`src/rtl/rv_mc_control_if.sv`:
```
// rv_mc_control_if: decode inputs and control outputs of the multicycle RISC-V controller.
interface rv_mc_control_if #(parameter int ALU_CTRL_W = 4);
  logic [6:0] op_i;
  logic [2:0] funct3_i;
  logic funct7_i, zero_i, lt_i, ltu_i, mem_ready_i;
  logic pc_write_o, ir_write_o, reg_write_o, mem_read_o, mem_write_o, adr_src_o, illegal_o;
  logic [1:0] alu_src_a_o, alu_src_b_o, result_src_o;
  logic [ALU_CTRL_W-1:0] alu_control_o;
  logic [2:0] imm_src_o;
  modport slave (
    input op_i, funct3_i, funct7_i, zero_i, lt_i, ltu_i, mem_ready_i,
    output pc_write_o, ir_write_o, reg_write_o, mem_read_o, mem_write_o, adr_src_o, illegal_o,
    output alu_src_a_o, alu_src_b_o, result_src_o, alu_control_o, imm_src_o
  );
  modport master (
    output op_i, funct3_i, funct7_i, zero_i, lt_i, ltu_i, mem_ready_i,
    input pc_write_o, ir_write_o, reg_write_o, mem_read_o, mem_write_o, adr_src_o, illegal_o,
    input alu_src_a_o, alu_src_b_o, result_src_o, alu_control_o, imm_src_o
  );
endinterface

```
`src/rtl/rv_mc_control.sv`:
```
// rv_mc_control: multicycle RISC-V control FSM (Moore state outputs, gated strobes).
// Define RV_MC_FULL_BRANCH_EN to accept all six branch conditions; otherwise only beq/bne.
module rv_mc_control #(parameter int ALU_CTRL_W = 4) (
  input logic clk_i,
  input logic rst_n_i,
  rv_mc_control_if.slave bus
);
  typedef enum logic [3:0] {
    FETCH, DECODE, MEMADR, MEMREAD, MEMWB, MEMWRITE, EXEC_R, EXEC_I, ALUWB, BRANCH, JAL, LUI, ILLEGAL
  } state_t;
  state_t r_state, w_dec;
  logic w_br_legal, w_taken, w_is_load;
  logic [3:0] w_alu_fn;
  assign w_is_load = bus.op_i == 7'b0000011;
`ifdef RV_MC_FULL_BRANCH_EN
  assign w_br_legal = bus.funct3_i[2:1] != 2'b01;
  always_comb
    case (bus.funct3_i)
      3'b000: w_taken = bus.zero_i;
      3'b001: w_taken = !bus.zero_i;
      3'b100: w_taken = bus.lt_i;
      3'b101: w_taken = !bus.lt_i;
      3'b110: w_taken = bus.ltu_i;
      3'b111: w_taken = !bus.ltu_i;
      default: w_taken = 1'b0;
    endcase
`else
  logic w_unused;
  assign w_unused = bus.lt_i ^ bus.ltu_i;
  assign w_br_legal = bus.funct3_i[2:1] == 2'b00;
  assign w_taken = bus.funct3_i[0] ? !bus.zero_i : bus.zero_i;
`endif
  assign w_dec = (w_is_load || bus.op_i == 7'b0100011) ? MEMADR :
                 bus.op_i == 7'b0110011 ? EXEC_R :
                 bus.op_i == 7'b0010011 ? EXEC_I :
                 (bus.op_i == 7'b1100011 && w_br_legal) ? BRANCH :
                 bus.op_i == 7'b1101111 ? JAL :
                 bus.op_i == 7'b0110111 ? LUI : ILLEGAL;
  // funct7 selects sub only for register ops; sra/srl honour it in both forms
  always_comb
    case (bus.funct3_i)
      3'b000: w_alu_fn = (r_state == EXEC_R && bus.funct7_i) ? 4'd1 : 4'd0;
      3'b001: w_alu_fn = 4'd6;
      3'b010: w_alu_fn = 4'd5;
      3'b011: w_alu_fn = 4'd9;
      3'b100: w_alu_fn = 4'd4;
      3'b101: w_alu_fn = bus.funct7_i ? 4'd8 : 4'd7;
      3'b110: w_alu_fn = 4'd3;
      default: w_alu_fn = 4'd2;
    endcase
  always_ff @(posedge clk_i or negedge rst_n_i)
    if (!rst_n_i) r_state <= FETCH;
    else
      case (r_state)
        FETCH: r_state <= bus.mem_ready_i ? DECODE : FETCH;
        DECODE: r_state <= w_dec;
        MEMADR: r_state <= w_is_load ? MEMREAD : MEMWRITE;
        MEMREAD: r_state <= bus.mem_ready_i ? MEMWB : MEMREAD;
        MEMWRITE: r_state <= bus.mem_ready_i ? FETCH : MEMWRITE;
        EXEC_R, EXEC_I, JAL, LUI: r_state <= ALUWB;
        MEMWB, ALUWB, BRANCH: r_state <= FETCH;
        default: r_state <= r_state;
      endcase
  // strobes are qualified by rst_n_i so they drop the instant reset asserts
  assign bus.ir_write_o = rst_n_i && r_state == FETCH && bus.mem_ready_i;
  assign bus.pc_write_o = rst_n_i && ((r_state == FETCH && bus.mem_ready_i) || r_state == JAL ||
                                      (r_state == BRANCH && w_taken));
  assign bus.reg_write_o = rst_n_i && (r_state == MEMWB || r_state == ALUWB);
  assign bus.mem_read_o = rst_n_i && (r_state == FETCH || r_state == MEMREAD);
  assign bus.mem_write_o = rst_n_i && r_state == MEMWRITE;
  assign bus.adr_src_o = r_state == MEMREAD || r_state == MEMWRITE;
  assign bus.illegal_o = r_state == ILLEGAL;
  assign bus.alu_src_a_o = (r_state == DECODE || r_state == JAL) ? 2'd1 :
                           (r_state == MEMADR || r_state == EXEC_R || r_state == EXEC_I ||
                            r_state == BRANCH) ? 2'd2 :
                           r_state == LUI ? 2'd3 : 2'd0;
  assign bus.alu_src_b_o = (r_state == FETCH || r_state == JAL) ? 2'd2 :
                           (r_state == DECODE || r_state == MEMADR || r_state == EXEC_I ||
                            r_state == LUI) ? 2'd1 : 2'd0;
  assign bus.result_src_o = r_state == FETCH ? 2'd2 : r_state == MEMWB ? 2'd1 : 2'd0;
  assign bus.imm_src_o = r_state == DECODE ? 3'd2 :
                         r_state == MEMADR ? (w_is_load ? 3'd0 : 3'd1) :
                         r_state == JAL ? 3'd3 :
                         r_state == LUI ? 3'd4 : 3'd0;
  assign bus.alu_control_o = ALU_CTRL_W'((r_state == EXEC_R || r_state == EXEC_I) ? w_alu_fn :
                                         r_state == BRANCH ? 4'd1 : 4'd0);
endmodule

```
`src/flat_wrapper.sv`:
```
// flat-port wrapper written by rule: the top's interface ports become plain ports
module rv_mc_control_flat 
#(parameter int ALU_CTRL_W = 4)
  (clk_i, rst_n_i, bus_op_i, bus_funct3_i, bus_funct7_i, bus_zero_i, bus_lt_i, bus_ltu_i, bus_mem_ready_i, bus_pc_write_o, bus_ir_write_o, bus_reg_write_o, bus_mem_read_o, bus_mem_write_o, bus_adr_src_o, bus_illegal_o, bus_alu_src_a_o, bus_alu_src_b_o, bus_result_src_o, bus_alu_control_o, bus_imm_src_o);
  rv_mc_control_if #(.ALU_CTRL_W(ALU_CTRL_W)) bus_i ();
  input logic clk_i;
  input logic rst_n_i;
  input wire logic [$bits(bus_i.op_i)-1:0] bus_op_i;
  input wire logic [$bits(bus_i.funct3_i)-1:0] bus_funct3_i;
  input wire logic [$bits(bus_i.funct7_i)-1:0] bus_funct7_i;
  input wire logic [$bits(bus_i.zero_i)-1:0] bus_zero_i;
  input wire logic [$bits(bus_i.lt_i)-1:0] bus_lt_i;
  input wire logic [$bits(bus_i.ltu_i)-1:0] bus_ltu_i;
  input wire logic [$bits(bus_i.mem_ready_i)-1:0] bus_mem_ready_i;
  output wire logic [$bits(bus_i.pc_write_o)-1:0] bus_pc_write_o;
  output wire logic [$bits(bus_i.ir_write_o)-1:0] bus_ir_write_o;
  output wire logic [$bits(bus_i.reg_write_o)-1:0] bus_reg_write_o;
  output wire logic [$bits(bus_i.mem_read_o)-1:0] bus_mem_read_o;
  output wire logic [$bits(bus_i.mem_write_o)-1:0] bus_mem_write_o;
  output wire logic [$bits(bus_i.adr_src_o)-1:0] bus_adr_src_o;
  output wire logic [$bits(bus_i.illegal_o)-1:0] bus_illegal_o;
  output wire logic [$bits(bus_i.alu_src_a_o)-1:0] bus_alu_src_a_o;
  output wire logic [$bits(bus_i.alu_src_b_o)-1:0] bus_alu_src_b_o;
  output wire logic [$bits(bus_i.result_src_o)-1:0] bus_result_src_o;
  output wire logic [$bits(bus_i.alu_control_o)-1:0] bus_alu_control_o;
  output wire logic [$bits(bus_i.imm_src_o)-1:0] bus_imm_src_o;
  assign bus_i.op_i = bus_op_i;
  assign bus_i.funct3_i = bus_funct3_i;
  assign bus_i.funct7_i = bus_funct7_i;
  assign bus_i.zero_i = bus_zero_i;
  assign bus_i.lt_i = bus_lt_i;
  assign bus_i.ltu_i = bus_ltu_i;
  assign bus_i.mem_ready_i = bus_mem_ready_i;
  assign bus_pc_write_o = bus_i.pc_write_o;
  assign bus_ir_write_o = bus_i.ir_write_o;
  assign bus_reg_write_o = bus_i.reg_write_o;
  assign bus_mem_read_o = bus_i.mem_read_o;
  assign bus_mem_write_o = bus_i.mem_write_o;
  assign bus_adr_src_o = bus_i.adr_src_o;
  assign bus_illegal_o = bus_i.illegal_o;
  assign bus_alu_src_a_o = bus_i.alu_src_a_o;
  assign bus_alu_src_b_o = bus_i.alu_src_b_o;
  assign bus_result_src_o = bus_i.result_src_o;
  assign bus_alu_control_o = bus_i.alu_control_o;
  assign bus_imm_src_o = bus_i.imm_src_o;
  rv_mc_control #(.ALU_CTRL_W(ALU_CTRL_W)) u_core (.clk_i(clk_i), .rst_n_i(rst_n_i), .bus(bus_i));
endmodule
```
`config.mk`:
```
export PLATFORM = asap7
export DESIGN_NAME = rv_mc_control_flat
export DESIGN_NICKNAME = d
export VERILOG_FILES = /design/src/rtl/rv_mc_control_if.sv /design/src/rtl/rv_mc_control.sv /design/src/flat_wrapper.sv
export SDC_FILE = /design/constraint.sdc
export NUM_CORES = 1
export LEC_CHECK = 0
export ABC_AREA = 1
export BUFFER_PORTS_ARGS = -buffer_cell BUFx2_ASAP7_75t_R
export CAP_MARGIN = 20
export CORE_MARGIN = 1
export CORE_UTILIZATION = 30
export CORNER = BC
export CTS_CLUSTER_SIZE = 24
export DETAILED_ROUTE_END_ITERATION = 8
export GPL_TIMING_DRIVEN = 0
export PLACE_DENSITY_LB_ADDON = 0.1
export SLEW_MARGIN = 20
export SYNTH_ARGS = -nofsm -noshare
export SYNTH_HDL_FRONTEND = slang
export SYNTH_SLANG_ARGS = --single-unit
```
`constraint.sdc`:
```
# times in ps, capacitances in fF
create_clock -name clk_i -period 420 [get_ports clk_i]
set_input_delay 21 -clock clk_i [delete_from_list [all_inputs] [get_ports clk_i]]
set_output_delay 21 -clock clk_i [all_outputs]
set_load 10 [all_outputs]
```
==> flow_summary.yaml, run 1 <==
run_status:
  status: "finished clean"
drt:
  drt_iter0_drc: 8
  ant_nets: 0
  drt_first_pass_iters: 3
  drc: 0
  dr_total_vias: 1017
  viasPerCell: 5.09
  top_layer: "M5"
  wire_per_inst_um: 1.32
  m3WireLength_um: 123
  wl_m2_um: 101
  routed_wl_um: 263
  wl_m4_um: 24
floorplanning:
  die_y_um: 8.42
  ioPinCount: 37
  start_util: 0.312
  rows: 23
  die_area_um2: 70.9
  die_w_um: 8.42
  core_um2: 39.6
critical_path:
  r2r-end: "u_core.r_state[0]"
  worst_ep_arrival_time_ps: 203
  cp-end-kind: "output pin"
  cp_num_buf_inv: 2
  rrSetupSlack_ps: 255
  r2r_start: "u_core.r_state[2]"
  cp.required_ps: 399
  cp-start-kind: "flip-flop"
  crit_type: "flip-flop to output pin"
  crit_path_cell_trace: "NAND2x2, INVx5, AND2x4, AND3x4, AO21x2, BUFx2"
  cp_max_fo: 6
  cp_top_family: "simple AND/OR/NAND/NOR gates"
  reg2regPathDepth: 7
  cp_slowest_cell: "DFFASRHQNx1"
  crit_path_max_incr_delay_ps: 60
yosys:
  synth_cell_type_count: 27
  ys_seq_area_frac: 0.123
  synth-warning-count: 1
  synth_cells: 113
  netlist_area_um2: 12.4
  synth-seq-cells: 4
  avgSynthCellArea_um2: 0.109
clocking:
  cts_buffers: 3
  path_clk_slew_ps: 7
  clkSinkCount: 4
  clock_latency_ps: 25
  clockRootBuffer: "BUFx2"
  clk_path_buf_depth: 2
  tritoncts: "done"
  htreeDepth: 1
  cts.repair.resized: 0
power_and_ir_drop:
  p_clk_frac: 0.056
  p_leak_nw: 10.1
  seqPwrFrac: 0.117
  vdd_ir_drop_max_mv: 2.82
  switching_share: 0.632
  p_sw_mw: 0.164
  comb_power_share: 0.827
  p_per_area_mw_per_mm2: 15600
  intPower_mw: 0.0955
grt:
  overflow: 0
  grtUsageTotal: 0.0503
  grt_max_degree: 10
  grt_pass1_wl_um: 460
  grt_pass1_vias: 1096
sta:
  relSlewSlack: 0.831
  hold_violations: 0
  setup_viol: 0
  worst_pin_slew_ps: 54.0
  rsz0062_at_grt: "false"
  slew_violations: 0
  fin_crit_ps: 224
  max_freq_mhz: 4460
  finalCritPeriodShare: 0.534
  fin_setup_tns_ps: 0
  skew_ps: 0.740
cells_and_area:
  reg_top3: "u_core.r_state x4"
  largest_register_ffs: 4
  area_growth_pct: 34.3
  insertedDiodeCount: 0
  final_cells: 200
  register_area_um2: 1.52
  top_register: "u_core.r_state"
  layout-drive-gt1-share: 0.481
  multi_input_area_um2: 9.78
  final_nets: 173
  fill_cells: 228
placement:
  place_congestion: 0.485
  portBuffers: 34
  place_inst: 196
  dp_hpwl_um: 240
hold_path:
  worstHoldPathType: "input pin to asynchronous set/reset pin"
run:
  drv_cap: 0
==> power groups by stage <==
stage	clock network (mW)	logic (mW)	registers, mW
after CTS	0.0149	0.217	0.0305
after global routing	0.0156	0.222	0.0308
final	0.0146	0.214	0.0303
after global placement	0	0.216	0.0304
after detailed placement	0	0.216	0.0307
after floorplan	0	0.178	0.0290
==> metrics by stage <==
step	hold slack [ps]	setup WS [ps]	util	total power, mW	cell area (um2)
CTS	7.41	195	0.420	0.262	16.6
finish	7.62	196	0.420	0.259	16.6
global placement	26.4	224	0.412	0.247	16.3
global route	7.34	190	0.420	0.269	16.6
floorplan	4.10	222	-	0.207	12.5
detailed placement	26.4	222	0.412	0.247	16.3
==> worst register-to-register path, stage delays in order, from the launching register on <==
cell and delay, ps:
DFFASRHQNx1 60, NAND2x2 29, INVx5 11, NAND2x2 11
INVx2 10, NAND2x1 8, AND3x1 21, AOI21x1 9
==> what timing repair did <==
action | in CTS | in global routing
hold buffers | 1 | 0
setup buffers | 0 | 0
hold endpoints to repair | 4 | 0
==> layer usage <==
metal / vias to the layer above / global-route usage
M2: 506 / 0.107
M5: 0 / 0.0183
M1: 447 / -
M6: 0 / 0
M4: 18 / 0.0228
M3: 46 / 0.0982
M7: - / 0
==> how the worst max path moves through the flow <==
stage / from / end / cells after the start
3_3_place_gp: u_core.r_state[2] / bus_pc_write_o / 6
2_1_floorplan: u_core.r_state[2] / bus_pc_write_o / 5
5_1_grt: u_core.r_state[2] / bus_pc_write_o / 6
6_report: u_core.r_state[2] / bus_pc_write_o / 6
4_1_cts: u_core.r_state[2] / bus_pc_write_o / 6
3_5_place_dp: u_core.r_state[2] / bus_pc_write_o / 6
==> synthesized netlist by cell type <==
cell         instances  area share
AO21x1               6       0.042
OA21x2               4       0.033
AND2x2               9       0.064
INVx2                8       0.038
INVx1                7       0.025
XOR2x2               1       0.013
AOI21x1              5       0.047
BUFx6f               1       0.012
AO221x2              1       0.013
NOR3x1               2       0.026
NAND2x2              6       0.071
NAND3x1              3       0.039
AOI211x1             1       0.014
TIEHIx1              1      0.0035
AND4x1               1      0.0083
NAND2x1             18        0.13
OAI21x1              5       0.047
NOR2x1              16        0.11
AO221x1              2       0.024
AO22x1               2       0.021
AO21x2               1      0.0083
DFFASRHQNx1          4        0.12
AND3x1               4       0.028
AND2x4               1       0.012
AND3x4               1       0.017
INVx5                1      0.0083
NOR2x2               2       0.024
==> cells by family (layout without fill, tap and decap cells) <==
kind of cell,after synthesis,count (layout),synth area share
flip-flops,4,4,0.123
AO/OA/AOI/OAI,27,27,0.250
buffers and inverters,17,55,0.0825
other,1,4,0.00354
XOR/XNOR,1,1,0.0130
AND/OR/NAND/NOR,63,63,0.528
==> placed cells by master, fill, tap and decap left out, types with 5 or more instances in the layout <==
master	n
INVx2	8
AO21x1	6
NAND2x2	6
OAI21x1	5
NOR2x1	16
AOI21x1	5
AND2x2	9
INVx1	7
NAND2x1	18
BUFx2	38
==> final cells by class <==
| type | instances | area share |
|---|---|---|
| clock buffers | 3 | 0.0132 |
| well taps | 46 | 0.0808 |
| tie cells | 4 | 0.0105 |
| plain buffers | 1 | 0.00878 |
| inverters | 16 | 0.0527 |
| multi-input cells | 91 | 0.589 |
| flip-flops and latches | 4 | 0.0913 |
| repair buffers | 35 | 0.154 |
(Power assumes the default switching activity.)
==> run 2, diff against run 1 <==
==> constraint.sdc (replaced) <==
# times in ps, capacitances in fF
create_clock -name clk_i -period 199 [get_ports clk_i]
set_input_delay 9.95 -clock clk_i [delete_from_list [all_inputs] [get_ports clk_i]]
set_output_delay 9.95 -clock clk_i [all_outputs]
set_load 10 [all_outputs]
==> flow_summary.yaml, run 2 (synthesis gave the netlist of run 1 again) <==
run_status:
  status: "finished clean"
drt:
  m3WireLength_um: 129
  ant_nets: 0
  wire_per_inst_um: 1.31
  dr_total_vias: 1088
  viasPerCell: 5.23
  routed_wl_um: 273
  wl_m2_um: 103
  drt_first_pass_iters: 2
  drt_iter0_drc: 10
  drc: 0
  wl_m4_um: 25
clocking:
  path_clk_slew_ps: 7
  clkSinkCount: 4
  cts_buffers: 3
  clock_latency_ps: 25
  tritoncts: "done"
  htreeDepth: 1
  clk_path_buf_depth: 2
  clockRootBuffer: "BUFx2"
cells_and_area:
  top_register: "u_core.r_state"
  insertedDiodeCount: 0
  final_nets: 181
  area_growth_pct: 42.1
  largest_register_ffs: 4
  final_cell_mix: "BUFx2 (34), NAND2x1 (18), NOR2x1 (15)"
  fin_util: 0.444
  layout_commonest_cell: "BUFx2"
  reg_top3: "u_core.r_state x4"
  final_cells: 208
  layout-drive-gt1-share: 0.512
power_and_ir_drop:
  p_clk_frac: 0.052
  p_per_area_mw_per_mm2: 34100
  seqPwrFrac: 0.084
  p_leak_nw: 11.2
  vdd_ir_drop_max_mv: 5.66
  comb_power_share: 0.865
  intPower_mw: 0.241
  switching_share: 0.597
  p_sw_mw: 0.358
  power_mw: 0.599
grt:
  grt_pass1_wl_um: 469
  grtUsageTotal: 0.0511
  grt_pass1_vias: 1126
  overflow: 0
  grt_max_degree: 9
sta:
  worst_pin_slew_ps: 36.3
  hold_violations: 0
  fin_ws_ps: 6.13
  fin_crit_ps: 193
  setup_viol: 0
  slew_violations: 0
  finalCritPeriodShare: 0.969
  rsz0062_at_grt: "false"
  skew_ps: 0.735
  relSlewSlack: 0.886
  max_freq_mhz: 5180
critical_path:
  cp-end-kind: "output pin"
  crit_path_start: "u_core.r_state[2]"
  cp_max_fo: 6
  reg2regPathDepth: 8
  r2r_start: "u_core.r_state[0]"
  cp-start-kind: "flip-flop"
  worst_ep_arrival_time_ps: 183
  cp.required_ps: 189
  rrSetupSlack_ps: 33
  worstSetupEndpoint: "bus_pc_write_o"
  r2r-end: "u_core.r_state[2]"
  crit_type: "flip-flop to output pin"
placement:
  place_inst: 196
  place_ws_ps: 12.5
  place_congestion: 0.485
  portBuffers: 34
  dp_hpwl_um: 240
floorplanning:
  rows: 23
  die_y_um: 8.42
  core_um2: 39.6
  die_w_um: 8.42
  ioPinCount: 37
  start_util: 0.312
  die_area_um2: 70.9
run:
  drv_cap: 0
hold_path:
  worstHoldPathType: "input pin to asynchronous set/reset pin"
-- run 2: cell count changes in the layout (fill, tap and decap cells not counted) --
| cell | change |
|---|---|
| BUFx2 | -4 |
| BUFx3 | +9 |
| BUFx4f | +1 |
| BUFx6f | +2 |
| NOR2x1 | -1 |
| NOR2x2 | +1 |
-- run 2: critical path, stage by stage, from the launching register on --
cell         delay [ps]
DFFASRHQNx1          41
BUFx6f               18
NAND2x2              17
INVx5                10
AND2x4               17
AND3x4               17
AO21x2               18
BUFx4f               18
-- run 2: how the worst min path moves through the flow --
stage / from / depth (start not counted) / endpoint
6_report: rst_n_i / 3 / u_core.r_state[3]
3_3_place_gp: rst_n_i / 1 / u_core.r_state[2]
5_1_grt: rst_n_i / 3 / u_core.r_state[0]
2_1_floorplan: rst_n_i / 0 / u_core.r_state[0]
3_5_place_dp: rst_n_i / 1 / u_core.r_state[3]
4_1_cts: rst_n_i / 3 / u_core.r_state[3]
-- run 2: timing repair --
action	4_1_cts	5_1_grt
endpoints found under the setup margin	6	3
resized for setup	2	5
pin swaps	0	1
hold buffers	2	0
endpoints found under the hold margin	4	0
setup buffers	3	4
-- run 2: final cells by class --
cell class	count	area [um2]
Timing Repair Buffer	43	3.46
Fill cell	225	22.0
Clock buffer	3	0.219
Tap cell	46	1.34
Tie cell	4	0.175
Inverter	16	0.875
Buffer	1	0.146
Sequential cell	4	1.52
Multi-Input combinational cell	91	9.84
-- run 2: power groups by stage --
stage	combinational, mW	clock, mW	sequential (mW)
detailed placement	0.456	0	0.0647
floorplan	0.376	0	0.0613
finish	0.518	0.0309	0.0500
global placement	0.456	0	0.0642
global route	0.535	0.0330	0.0507
CTS	0.496	0.0313	0.0501
-- run 2: layer usage --
layer | track usage | share of wire
M7 | 0 | 0
M6 | 0 | 0
M5 | 0.0195 | 0.055
M4 | 0.0222 | 0.092
M3 | 0.0996 | 0.47
M2 | 0.109 | 0.38
-- run 2: per-stage QoR --
step	setup TNS (ps)	hold slack, ps	area, um2
after floorplan	0	-6.95	12.5
after global placement	0	15.4	16.3
after detailed placement	0	15.4	16.3
after CTS	-0.690	11.3	17.1
after global routing	0	12.3	17.6
final	0	11.1	17.6
==> run 3, diff against run 2 <==
--- a/config.mk
+++ b/config.mk
@@ -9,10 +9,11 @@
 export BUFFER_PORTS_ARGS = -buffer_cell BUFx2_ASAP7_75t_R
 export CAP_MARGIN = 20
 export CORE_MARGIN = 1
-export CORE_UTILIZATION = 30
+export CORE_UTILIZATION = 45
 export CORNER = BC
 export CTS_CLUSTER_SIZE = 24
 export DETAILED_ROUTE_END_ITERATION = 8
+export GPL_ROUTABILITY_DRIVEN = 1
 export GPL_TIMING_DRIVEN = 0
 export PLACE_DENSITY_LB_ADDON = 0.1
 export SLEW_MARGIN = 20
==> flow_summary.yaml, run 3 (synthesis gave the netlist of run 1 again) <==
critical_path:
  cp-start-kind: "flip-flop"
  crit_type: "flip-flop to output pin"
  cp.required_ps: 189
  cp_max_fo: 6
  reg2regPathDepth: 6
  worst_ep_arrival_time_ps: 186
  cp-end-kind: "output pin"
clocking:
  clk_path_buf_depth: 2
  htreeDepth: 1
  clockRootBuffer: "BUFx2"
  path_clk_slew_ps: 7
  cts_buffers: 3
  clkSinkCount: 4
  tritoncts: "done"
  clock_latency_ps: 25
cells_and_area:
  area_growth_pct: 40.7
  final_cells: 202
  fill_cells: 176
  largest_register_ffs: 4
  final_cell_mix: "BUFx2 (36), NAND2x1 (18), NOR2x1 (16)"
  top_register: "u_core.r_state"
  layout-drive-gt1-share: 0.512
  reg_top3: "u_core.r_state x4"
  layout_commonest_cell: "BUFx2"
  final_nets: 183
  insertedDiodeCount: 0
drt:
  drc: 0
  ant_nets: 0
  dr_total_vias: 1060
  wl_m2_um: 84
  viasPerCell: 5.25
  wl_m4_um: 25
  drt_iter0_drc: 27
  drt_first_pass_iters: 3
  wire_per_inst_um: 1.24
  m3WireLength_um: 123
  routed_wl_um: 251
sta:
  slew_violations: 0
  finalCritPeriodShare: 0.986
  max_freq_mhz: 5100
  fin_ws_ps: 2.86
  whs_ps: 10.6
  rsz0062_at_grt: "true"
  hold_violations: 0
  fin_crit_ps: 196
  skew_ps: 1.13
  setup_viol: 0
  relSlewSlack: 0.863
  worst_pin_slew_ps: 44.0
floorplanning:
  die_w_um: 7.24
  die_y_um: 7.24
  core_um2: 26.6
  die_area_um2: 52.4
  ioPinCount: 37
  rows: 19
  start_util: 0.465
power_and_ir_drop:
  switching_share: 0.591
  p_clk_frac: 0.051
  power_mw: 0.603
  comb_power_share: 0.860
  vdd_ir_drop_max_mv: 13.8
  seqPwrFrac: 0.089
  p_per_area_mw_per_mm2: 34700
  p_sw_mw: 0.356
  intPower_mw: 0.247
  p_leak_nw: 11.2
placement:
  place_ws_ps: 15.2
  place_congestion: 0.487
  dp_hpwl_um: 217
  portBuffers: 34
  place_inst: 188
hold_path:
  worstHoldPathType: "input pin to asynchronous set/reset pin"
grt:
  grt_pass1_wl_um: 429
  grt_pass1_vias: 1112
  overflow: 0
  grt_max_degree: 9
  grtUsageTotal: 0.0608
run:
  drv_cap: 0
run_status:
  status: "finished clean"
run 3: changes by cell type in the layout (fill, tap and decap cells not counted), sizes merged:
cell / before / now
BUF: 47 / 49
run 3: layer usage:
metal | track usage | up-vias | part of all wire
M5 | 0.0282 | 0 | 0.072
M2 | 0.113 | 519 | 0.33
M1 | - | 467 | -
M6 | 0 | 0 | 0
M3 | 0.129 | 54 | 0.49
M4 | 0.0268 | 20 | 0.10
M7 | 0 | - | 0
run 3: worst paths after layout:
kind	slack [ps]	startpoint	endpoint
setup / recovery	3	u_core.r_state[3]	bus_pc_write_o
hold / removal	11	rst_n_i	u_core.r_state[3]
hold reg to reg	66	u_core.r_state[1]	u_core.r_state[1]
min in group clk_i	17	bus_op_i[5]	u_core.r_state[0]
max in group asynchronous	175	rst_n_i	u_core.r_state[2]
setup reg to reg	36	u_core.r_state[3]	u_core.r_state[0]
run 3: what timing repair did:
action / in CTS / in global routing
pin swaps: 3 / 4
endpoints found under the setup margin: 5 / 5
setup buffers: 4 / 5
resized for setup: 3 / 2
endpoints found under the hold margin: 4 / 0
hold buffers: 2 / 0
run 3: power groups by stage:
stage | combinational, mW | sequential [mW] | clock [mW]
2_1_floorplan | 0.376 | 0.0613 | 0
3_3_place_gp | 0.452 | 0.0635 | 0
3_5_place_dp | 0.454 | 0.0636 | 0
4_1_cts | 0.491 | 0.0533 | 0.0315
5_1_grt | 0.534 | 0.0542 | 0.0330
6_report | 0.519 | 0.0535 | 0.0310
run 3: through the flow:
stage / cell area, um2 / util / setup TNS (ps)
after detailed placement: 16.1 / 0.605 / 0
final: 17.4 / 0.654 / 0
after global placement: 16.1 / 0.605 / 0
after CTS: 16.9 / 0.637 / 0
after floorplan: 12.5 / - / 0
after global routing: 17.4 / 0.654 / -1.78
run 3: critical path, cell delays in order (launching register included):
cell and delay (ps):
DFFASRHQNx1 56, NAND2x2 24, INVx5 10, AND2x4 16, AND3x4 17, AO21x2 19
BUFx6f 16
run 3: cell type report:
class,count,area [um2],area share
Buffer,1,0.146,0.00838
Clock buffer,3,0.219,0.0126
Inverter,16,0.875,0.0503
Multi-Input combinational cell,91,9.78,0.562
Sequential cell,4,1.52,0.0872
Tap cell,38,1.11,0.0637
Tie cell,4,0.175,0.0101
Timing Repair Buffer,45,3.57,0.205
